<file path="config.mk">
export PLATFORM = ihp-sg13g2
export DESIGN_NAME = updown_counter_n
export DESIGN_NICKNAME = d
export VERILOG_FILES = /design/src/rtl/updown_counter_n.sv
export SDC_FILE = /design/constraint.sdc
export NUM_CORES = 1
export LEC_CHECK = 0
export BUFFER_PORTS_ARGS = -buffer_cell sg13g2_buf_2
export CAP_MARGIN = 10
export CORE_AREA = 25 25 88 91
export CTS_BUF_LIST = sg13g2_buf_4
export DETAILED_ROUTE_END_ITERATION = 10
export DIE_AREA = 0 0 113 116
export GPL_TIMING_DRIVEN = 0
export PLACE_DENSITY = 0.4
export SLEW_MARGIN = 5
export SYNTH_ARGS = -nofsm -noshare
export SYNTH_HDL_FRONTEND = slang
export SYNTH_SLANG_ARGS = --single-unit
</file>
<file path="constraint.sdc">
create_clock -name clk -period 0.9 [get_ports clk]
set_input_delay 0.18 -clock clk [delete_from_list [all_inputs] [get_ports clk]]
set_output_delay 0.18 -clock clk [all_outputs]
set_load 0.02 [all_outputs]
</file>
<file path="src/rtl/updown_counter_n.sv">
// updown_counter_n: parametrised synchronous up/down counter with load,
// enable, direction, wrap/saturate boundary handling, combinational
// terminal count and a registered one-cycle boundary-event pulse.
//
// The RUN/HOLD mode machine is folded into the count register: the
// per-edge operation is decoded from the inputs (reset and load act as
// override transitions), and the next count is computed from it.
module updown_counter_n #(
  parameter int WIDTH    = 4,
  parameter int MAX_VAL  = 2**WIDTH-1,
  parameter int SATURATE = 0
) (
  input  logic             clk,
  input  logic             reset_n,
  input  logic             en,
  input  logic             load,
  input  logic [WIDTH-1:0] load_val,
  input  logic             up_dn,
  output logic [WIDTH-1:0] count,
  output logic             tc,
  output logic             ovf
);

  localparam logic [WIDTH-1:0] MAX_C = WIDTH'(MAX_VAL);
  localparam logic [WIDTH-1:0] ONE_C = WIDTH'(1);
  localparam logic [WIDTH-1:0] ZERO_C = '0;
  localparam bit               SAT   = (SATURATE != 0);

  // Operation selected on each edge, highest priority first: CLR > LOAD > RUN > HOLD
  typedef enum logic [1:0] {
    OP_HOLD = 2'd0,
    OP_RUN  = 2'd1,
    OP_LOAD = 2'd2,
    OP_CLR  = 2'd3
  } op_e;

  op_e              op;
  logic [WIDTH-1:0] load_clamp;
  logic [WIDTH-1:0] cnt_nxt;
  logic             ovf_nxt;
  logic             at_max;
  logic             at_zero;

  assign at_max  = (count == MAX_C);
  assign at_zero = (count == ZERO_C);

  // Clamp loads into 0..MAX_VAL; a full-range modulus needs no compare.
  if (MAX_VAL == 2**WIDTH-1) begin : g_noclamp
    assign load_clamp = load_val;
  end else begin : g_clamp
    assign load_clamp = (load_val > MAX_C) ? MAX_C : load_val;
  end

  // Mode decode: en selects RUN vs HOLD, reset and load override it
  always_comb begin
    op = OP_HOLD;
    if (!reset_n)  op = OP_CLR;
    else if (load) op = OP_LOAD;
    else if (en)   op = OP_RUN;
  end

  // Next count / boundary-event computation for the selected operation
  always_comb begin
    cnt_nxt = count;
    ovf_nxt = 1'b0;
    case (op)
      OP_CLR: begin
        cnt_nxt = ZERO_C;
      end
      OP_LOAD: begin
        cnt_nxt = load_clamp;
      end
      OP_RUN: begin
        if (up_dn) begin
          if (at_max) begin
            cnt_nxt = SAT ? MAX_C : ZERO_C;
            ovf_nxt = 1'b1;
          end else begin
            cnt_nxt = count + ONE_C;
          end
        end else begin
          if (at_zero) begin
            cnt_nxt = SAT ? ZERO_C : MAX_C;
            ovf_nxt = 1'b1;
          end else begin
            cnt_nxt = count - ONE_C;
          end
        end
      end
      default: begin
        cnt_nxt = count;
      end
    endcase
  end

  // State register: count and the one-cycle boundary pulse
  always_ff @(posedge clk) begin
    count <= cnt_nxt;
    ovf   <= ovf_nxt;
  end

  // Terminal count follows direction immediately, independent of en
  always_comb begin
    tc = up_dn ? at_max : at_zero;
  end

endmodule

</file>
==> results.toml, run 1 <==
[run_status]
status = "finished, violations left"
violations = "setup timing"

[floorplanning]
chipHeight_um = 116
start_util_pct = 13.62
io_pins = 15
rows = 17
fp.coreArea_um2 = 4010
fp.dieW_um = 113
die_area_um2 = 13110
tap_cells = 0

[yosys]
synth_compound_area_share_pct = 11.63
synthXorXnorAreaFrac_pct = 10.63
synth_common_cells = "dfrbpq_1, o21ai_1, nand3_1"
synth_area_per_cell_um2 = 16.55
synth_mux_area_share_pct = 3.654
synth.top_cell.area_share_pct = 44.85
synth_warnings = 1
synth-seq-cells = 5
yosysTopAreaCell = "dfrbpq_1"
synthSimpleGateAreaFrac_pct = 25.91
syn_area_um2 = 546.1
seq_area_frac_synth_pct = 44.85
synthTopCellsByArea = "dfrbpq_1, o21ai_1, xnor2_1"
synth-main-ff-cell = "dfrbpq_1"
synth_comb_area_leader = "simple AND/OR/NAND/NOR gates"
synth_cells = 33
synth_cell_type_count = 17

[sta]
finalMaxSlewViolations = 0
min_period_ns = 0.9198
drv_fanout = 0
max_freq_ghz = 1.087
rsz0062_at_grt = "true"
whs_ns = 0.1976
finalCritPeriodShare_pct = 102.2
hold_violations = 0
slew_headroom_pct = 94.23
skew_ns = 0.0003098
finalWorstSetupSlack_ns = -0.01984
worstMarginPinSlew_ns = 0.1446
setup_viol = 1

[layout]
nets = 71
stdcell_count = 61
antennaDiodeCount = 0
final_area_um2 = 814.7
final_core_util_pct = 20.32
drive_above_1_share_pct = 36.07
syn2layout_area_growth_pct = 49.17
fillers = 305

[clock_network]
clock-root-buffer = "buf_4"
clkSlewWorstSetupHoldPaths_ns = 0.03
cts_buffers = 3
h-tree-depth = 1
clkLatencyLatePin_ns = 0.15
cts.path.max_buffers = 2
cts_sinks = 5
cts_tree = "done"
hold_buffers = 0

[global_routing]
grt_pass1_vias = 311
overflow = 0
grt_max_degree = 7
track_usage_pct = 1.511
grt_pass1_wl_um = 1929
antenna_found_initial = 0

[routing]
metal3_length_um = 665
ant_nets = 0
drt_iter0_markers = 9
metal2Wirelength_um = 629
drt-wirelength-per-cell_um = 21.41
drtPass1Iterations = 3
vias = 285
drc_errors = 0
dr_wl_metal4_um = 10
wl_um = 1306
vias_per_cell = 4.672

[job]
maxCapViolCount = 0

[min_path]
hp-class = "in2reg"

[critical_path]
cp_slowest_cell = "dfrbpq_2"
critPathRequiredTime_ns = 0.72
path_buf_inv = 1
setup.worst_path.end_class = "primary output"
path_cells = "nor4_2 -> mux2_2 -> buf_8"
cp-start-kind = "flop"
arrival_ns = 0.74
path_delay_family = "flip-flops"
cp_slowest_stage_delay_ns = 0.19
crit_fanout = 3
critPathKind = "reg2out"

[place]
hpwl_um = 1098
globalplace.congestion = 0.4726
place.port_buffers = 14
placedCellCount = 51
placed_area_um2 = 702.2

[power_and_ir_drop]
powerDensity_nw_per_um2 = 756.1
leakagePower_nw = 200.5
worst_ir_drop_vdd_mv = 3.514
-- flip-flops by register name, indices dropped and copies added (netlist names) --
register,cells
ovf,1
count,4
-- metal layers --
metal | global-route usage, % | vias up | part of all wire (%)
Metal5 | 0 | - | 0
Metal4 | 0 | 0 | 0.77
Metal3 | 3.052 | 2 | 51
Metal2 | 2.954 | 110 | 48
Metal1 | - | 173 | -
-- path summary, 6_finish.rpt --
| kind | slack, ns | end | depth (start not counted) | start |
|---|---|---|---|---|
| setup reg to reg | 0.04 | ovf$_SDFF_PN0_ | 5 | count[1]$_SDFFCE_PN0P_ |
| hold reg to reg | 0.39 | count[2]$_SDFFCE_PN0P_ | 2 | count[2]$_SDFFCE_PN0P_ |
| hold / removal | 0.20 | count[3]$_SDFFCE_PN0P_ | 3 | reset_n |
| setup / recovery | -0.02 | tc | 3 | count[1]$_SDFFCE_PN0P_ |
-- final cells by class --
class,instances,area (um2),area share [%]
Sequential cell,5,250.4,30.73
Inverter,2,10.89,1.336
Clock buffer,3,43.55,5.345
Multi-Input combinational cell,25,283.0,34.74
Tie cell,5,36.29,4.454
Clock inverter,1,5.443,0.6682
Timing Repair Buffer,20,185.1,22.72
-- worst register-to-register path: cells and delay by family (launching register included) --
family                 cells  stage delay (ns)
buffers and inverters      2             0.13
DFF                        1             0.19
muxes                      1             0.16
and+or+nand+nor            2             0.26
-- repair_timing --
item,in CTS,in global routing
pin swaps,2,0
gates resized for setup,4,0
setup buffers,5,1
hold endpoints to repair,0,0
setup endpoints to repair,1,2
-- placed cells by master, fill, tap and decap left out, types with 2 or more instances in the layout --
cell type,synthesis,layout
nand3_1,3,3
buf_4,0,3
and3_1,2,2
buf_2,0,13
inv_1,2,3
tiehi,1,5
o21ai_1,5,5
xnor2_1,2,2
a21oi_1,2,2
nand2_1,2,2
dfrbpq_1,5,2
buf_1,0,6
dfrbpq_2,0,3
xor2_1,2,2
-- per-stage QoR --
step / setup TNS, ns / setup slack (ns) / power [mW]
final: -0.01984 / -0.01984 / 0.6159
after global routing: -0.09279 / -0.06427 / 0.6453
after detailed placement: 0 / 0.05189 / 0.4219
after CTS: -0.02206 / -0.02206 / 0.6222
after global placement: 0 / 0.05734 / 0.4212
after floorplan: 0 / 0.04500 / 0.3805
-- logic make-up after synthesis --
kind of cell | count (synthesis)
xor gates and xnor gates | 4
muxes | 1
DFF | 5
other | 1
and+or+nand+nor | 13
AOI/OAI and AO/OA | 7
buffers and inverters | 2
-- report_power, final --
group	internal, mW	switching (mW)
Combinational	0.0533	0.0519
Sequential	0.322	0.00922
Clock	0.124	0.0547
(Power assumes the default switching activity.)
==> run 2: changes to the inputs <==
--- a/config.mk
+++ b/config.mk
@@ -13,6 +13,7 @@
 export DIE_AREA = 0 0 113 116
 export GPL_TIMING_DRIVEN = 0
 export PLACE_DENSITY = 0.4
+export RECOVER_POWER = 25
 export SLEW_MARGIN = 5
 export SYNTH_ARGS = -nofsm -noshare
 export SYNTH_HDL_FRONTEND = slang
==> run 2 against run 1 <==
Net effect:
- the flow still finishes with violations (setup timing)
- final cell count unchanged
- sequential power about the same
- worst hold slack unchanged
- largest power group unchanged
==> results.toml, run 2 (synthesis gave the netlist of run 1 again) <==
[min_path]
hold_depth = 3
hp-class = "in2reg"
min_to = "count[3]$_SDFFCE_PN0P_"
hp-start = "reset_n"

[clock_network]
cts_sinks = 5
h-tree-depth = 1
cts.path.max_buffers = 2
hold_buffers = 0
clock-root-buffer = "buf_4"
cts_tree = "done"
clkSlewWorstSetupHoldPaths_ns = 0.03
clkLatencyLatePin_ns = 0.15
cts_buffers = 3

[routing]
wl_um = 1297
vias = 284
vias_per_cell = 4.656
drt-wirelength-per-cell_um = 21.26
drtPass1Iterations = 3
ant_nets = 0
drt_iter0_markers = 9
drc_errors = 0

[sta]
hold_violations = 0
finalCritPeriodShare_pct = 102.2
min_period_ns = 0.9195
finalMaxSlewViolations = 0
whs_ns = 0.1976
slew_headroom_pct = 94.23
setup_viol = 1
max_freq_ghz = 1.088
skew_ns = 0.0003098
worstMarginPinSlew_ns = 0.1446
finalWorstSetupSlack_ns = -0.01950
rsz0062_at_grt = "true"
drv_fanout = 0

[place]
globalplace.congestion = 0.4726
hpwl_um = 1098
placed_area_um2 = 702.2
place.port_buffers = 14

[floorplanning]
fp.dieW_um = 113
rows = 17
start_util_pct = 13.62
tap_cells = 0
die_area_um2 = 13110
chipHeight_um = 116
io_pins = 15
fp.coreArea_um2 = 4010

[critical_path]
rr_startpoint = "count[1]$_SDFFCE_PN0P_"
r2r_cells = 5
arrival_ns = 0.74
reg2reg_slack_ns = 0.04
path_cells = "nor4_2 -> mux2_2 -> buf_8"
cp-start-kind = "flop"
r2r-end = "ovf$_SDFF_PN0_"
crit_fanout = 3
critPathKind = "reg2out"
critPathRequiredTime_ns = 0.72
cp_slowest_cell = "dfrbpq_2"
cp_slowest_stage_delay_ns = 0.19
setup.worst_path.end_class = "primary output"

[layout]
final_common_cell = "buf_2"
fillers = 305
largest_register = "count"
final_core_util_pct = 20.23
nets = 71
reg.largest.list = "count: 4 flops, ovf: 1 flops"
syn2layout_area_growth_pct = 48.51
drive_above_1_share_pct = 32.79
final_cell_mix = "buf_2, buf_1, o21ai_1, tiehi"
final_area_um2 = 811.0
largest_reg_flops = 4
antennaDiodeCount = 0

[power_and_ir_drop]
worst_ir_drop_vdd_mv = 3.514
powerDensity_nw_per_um2 = 758.2
leakagePower_nw = 200.4

[global_routing]
overflow = 0
grt_max_degree = 7
grt_pass1_vias = 311
track_usage_pct = 1.511
antenna_found_initial = 0
grt_pass1_wl_um = 1929

[job]
maxCapViolCount = 0

[run_status]
violations = "setup timing"
status = "finished, violations left"
run 2: cell types whose count changed in the layout (fill, tap and decap cells not counted):
cell and change:
buf_1 +2, buf_2 -2
run 2: report_power, final:
group          switching [mW]  internal (mW)  total, mW
Combinational          0.0519         0.0525      0.104
Clock                  0.0547          0.124      0.179
Sequential            0.00911          0.322      0.331
Total                   0.116          0.499      0.615
run 2: routing by layer:
layer	track usage (%)	vias up	routed length [um]	share of wire, %
Metal2	2.954	109	621	48
Metal4	0	0	10	0.77
Metal1	-	173	-	-
Metal3	3.052	2	665	51
Metal5	0	-	0	0
run 2: worst max-delay path, delay by kind of cell (launching register included):
| kind | cells | cell delay (ns) |
|---|---|---|
| buffers and inverters | 1 | 0.08 |
| muxes | 1 | 0.16 |
| DFF | 1 | 0.19 |
| and+or+nand+nor | 1 | 0.16 |
run 2: worst max-delay path by stage:
stage | from | end | slack (ns) | cells after the start
after CTS | count[1]$_SDFFCE_PN0P_ | tc | -0.02 | 3
final | count[1]$_SDFFCE_PN0P_ | tc | -0.02 | 3
after detailed placement | count[0]$_SDFFCE_PN0P_ | tc | 0.05 | 3
after floorplan | count[0]$_SDFFCE_PN0P_ | ovf$_SDFF_PN0_ | 0.05 | 3
after global routing | count[1]$_SDFFCE_PN0P_ | tc | -0.06 | 3
after global placement | count[0]$_SDFFCE_PN0P_ | count[3]$_SDFFCE_PN0P_ | 0.06 | 4
run 2: area by class of cell:
| type | instances | area [um2] | share of cell area [%] |
|---|---|---|---|
| inverters | 2 | 10.89 | 1.342 |
| flip-flops and latches | 5 | 250.4 | 30.87 |
| multi-input cells | 25 | 283.0 | 34.90 |
| clock buffers | 3 | 43.55 | 5.369 |
| clock inverters | 1 | 5.443 | 0.6711 |
| repair buffers | 20 | 181.4 | 22.37 |
| tie cells | 5 | 36.29 | 4.474 |
run 2: timing repair:
action,in CTS,in global routing
pin swaps,2,0
setup buffers,5,1
gates cloned,0,0
endpoints found under the setup margin,1,2
hold endpoints to repair,0,0
resized for setup,4,0
run 2: metrics by stage:
stage	cells	power (mW)	worst slack (ns)	TNS [ns]
after global routing	61	0.6444	-0.06427	-0.09279
final	61	0.6149	-0.01950	-0.01950
after floorplan	37	0.3805	0.04500	0
after detailed placement	51	0.4219	0.05189	0
after CTS	60	0.6222	-0.02206	-0.02206
after global placement	51	0.4212	0.05734	0
==> run 3: changes to the inputs <==
--- a/config.mk
+++ b/config.mk
@@ -5,14 +5,14 @@
 export SDC_FILE = /design/constraint.sdc
 export NUM_CORES = 1
 export LEC_CHECK = 0
-export BUFFER_PORTS_ARGS = -buffer_cell sg13g2_buf_2
+export BUFFER_PORTS_ARGS = -buffer_cell sg13g2_buf_4
 export CAP_MARGIN = 10
 export CORE_AREA = 25 25 88 91
 export CTS_BUF_LIST = sg13g2_buf_4
 export DETAILED_ROUTE_END_ITERATION = 10
 export DIE_AREA = 0 0 113 116
 export GPL_TIMING_DRIVEN = 0
-export PLACE_DENSITY = 0.4
+export PLACE_DENSITY_LB_ADDON = 0.05
 export RECOVER_POWER = 25
 export SLEW_MARGIN = 5
 export SYNTH_ARGS = -nofsm -noshare
==> run 3 against run 2 <==
Net effect:
- the flow still finishes with violations (setup timing)
- wire length increased by 13%
- worst setup slack got worse by 0.0096 ns
- via count increased by 4.9%
- die area unchanged
- utilization increased by 1.3 points
- non-clock buffer count decreased by 2
- combinational power increased by 13%
- sequential power about the same
- critical endpoint unchanged
==> results.toml, run 3 (synthesis gave the netlist of run 1 again) <==
[run_status]
status = "finished, violations left"
violations = "setup timing"

[layout]
final_area_um2 = 863.7
drive_above_1_share_pct = 35.59
antennaDiodeCount = 0
largest_register = "count"
nets = 69
largest_reg_flops = 4
syn2layout_area_growth_pct = 58.14
fillers = 304
reg.largest.list = "count: 4 flops, ovf: 1 flops"
final_common_cell = "buf_4"
final_cell_mix = "buf_4, o21ai_1, tiehi, buf_1"

[clock_network]
h-tree-depth = 1
clock-root-buffer = "buf_4"
cts_tree = "done"
clkLatencyLatePin_ns = 0.16
cts_buffers = 3
cts.path.max_buffers = 2
cts_sinks = 5
clkSlewWorstSetupHoldPaths_ns = 0.03

[critical_path]
r2r-end = "count[2]$_SDFFCE_PN0P_"
cp-start-kind = "flop"
r2r_cells = 5
arrival_ns = 0.75
reg2reg_slack_ns = 0.04
critPathRequiredTime_ns = 0.72
setup.worst_path.end_class = "primary output"
crit_fanout = 3
critPathKind = "reg2out"
critPathCapture = "tc"
startpoint = "count[1]$_SDFFCE_PN0P_"
rr_startpoint = "count[1]$_SDFFCE_PN0P_"

[sta]
finalCritPeriodShare_pct = 103.2
min_period_ns = 0.9291
rsz0062_at_grt = "true"
finalMaxSlewViolations = 0
hold_violations = 0
whs_ns = 0.1819
setup_viol = 1
drv_fanout = 0
max_freq_ghz = 1.076
skew_ns = 0.002260
finalWorstSetupSlack_ns = -0.02912
slew_headroom_pct = 94.33
worstMarginPinSlew_ns = 0.1421

[routing]
drt-wirelength-per-cell_um = 24.95
metal2Wirelength_um = 815
dr_wl_metal4_um = 5
metal3_length_um = 651
drt_iter0_markers = 30
vias = 298
ant_nets = 0
drc_errors = 0
wl_um = 1472
highest_layer = "Metal4"
vias_per_cell = 5.051
drtPass1Iterations = 3

[job]
maxCapViolCount = 0

[place]
hpwl_um = 1176
placed_area_um2 = 778.4
globalplace.congestion = 0.4741
place.port_buffers = 14

[floorplanning]
io_pins = 15
start_util_pct = 13.62
fp.coreArea_um2 = 4010
fp.dieW_um = 113
die_area_um2 = 13110
rows = 17
chipHeight_um = 116
tap_cells = 0

[global_routing]
overflow = 0
grt_pass1_vias = 327
antenna_found_initial = 0
track_usage_pct = 1.753
grt_pass1_wl_um = 2282
grt_max_degree = 7

[min_path]
hp-class = "in2reg"

[power_and_ir_drop]
leakagePower_nw = 197.8
worst_ir_drop_vdd_mv = 3.149
powerDensity_nw_per_um2 = 739.6
## run 3: cell types whose count changed in the layout (fill, tap and decap cells not counted)
| cell | before | now |
|---|---|---|
| buf_1 | 8 | 5 |
| buf_2 | 11 | 0 |
| buf_4 | 3 | 15 |
## run 3: what timing repair did
item | in CTS | in global routing
hold buffers | 0 | 0
hold endpoints to repair | 0 | 0
pin swaps | 2 | 5
resized for setup | 4 | 0
setup buffers | 5 | 0
setup endpoints to repair | 1 | 3
## run 3: routing by layer
layer | global-route usage, % | vias to the layer above
Metal5 | 0 | -
Metal4 | 0 | 0
Metal3 | 2.772 | 4
Metal2 | 4.395 | 127
Metal1 | - | 167
## run 3: metrics by stage
step | cells | power [mW] | worst slack, ns | utilization [%] | setup TNS (ns)
global placement | 51 | 0.4409 | 0.01367 | 19.41 | 0
floorplan | 37 | 0.3805 | 0.04500 | - | 0
global route | 59 | 0.6767 | -0.08661 | 21.54 | -0.1071
finish | 59 | 0.6388 | -0.02912 | 21.54 | -0.02912
CTS | 60 | 0.6518 | -0.03952 | 21.90 | -0.03952
detailed placement | 51 | 0.4389 | 0.03167 | 19.41 | 0
## run 3: final cells by class
class                      count  area, um2  share of cell area [%]
sequential                     5      250.4                   28.99
clock inverter                 1      5.443                  0.6303
timing repair buffer          18      234.1                   27.10
multi-input combinational     25      283.0                   32.77
inverter                       2      10.89                   1.261
clock buffer                   3      43.55                   5.042
tie                            5      36.29                   4.202
## run 3: how the worst min path moves through the flow
stage,from,cells past startpoint,endpoint
final,reset_n,2,count[0]$_SDFFCE_PN0P_
after global routing,reset_n,2,count[0]$_SDFFCE_PN0P_
after CTS,reset_n,2,count[0]$_SDFFCE_PN0P_
after detailed placement,reset_n,2,count[0]$_SDFFCE_PN0P_
after global placement,reset_n,3,count[2]$_SDFFCE_PN0P_
after floorplan,reset_n,1,count[0]$_SDFFCE_PN0P_
## run 3: power breakdown
part	internal, mW	total [mW]	switching (mW)
clock	0.125	0.190	0.0651
combinational	0.0642	0.117	0.0525
sequential	0.322	0.332	0.0102
total	0.511	0.639	0.128
## run 3: worst max-delay path, stage by stage (launching register included)
cell and delay, ns:
dfrbpq_2 0.20, nor4_2 0.15, mux2_2 0.16, buf_8 0.08
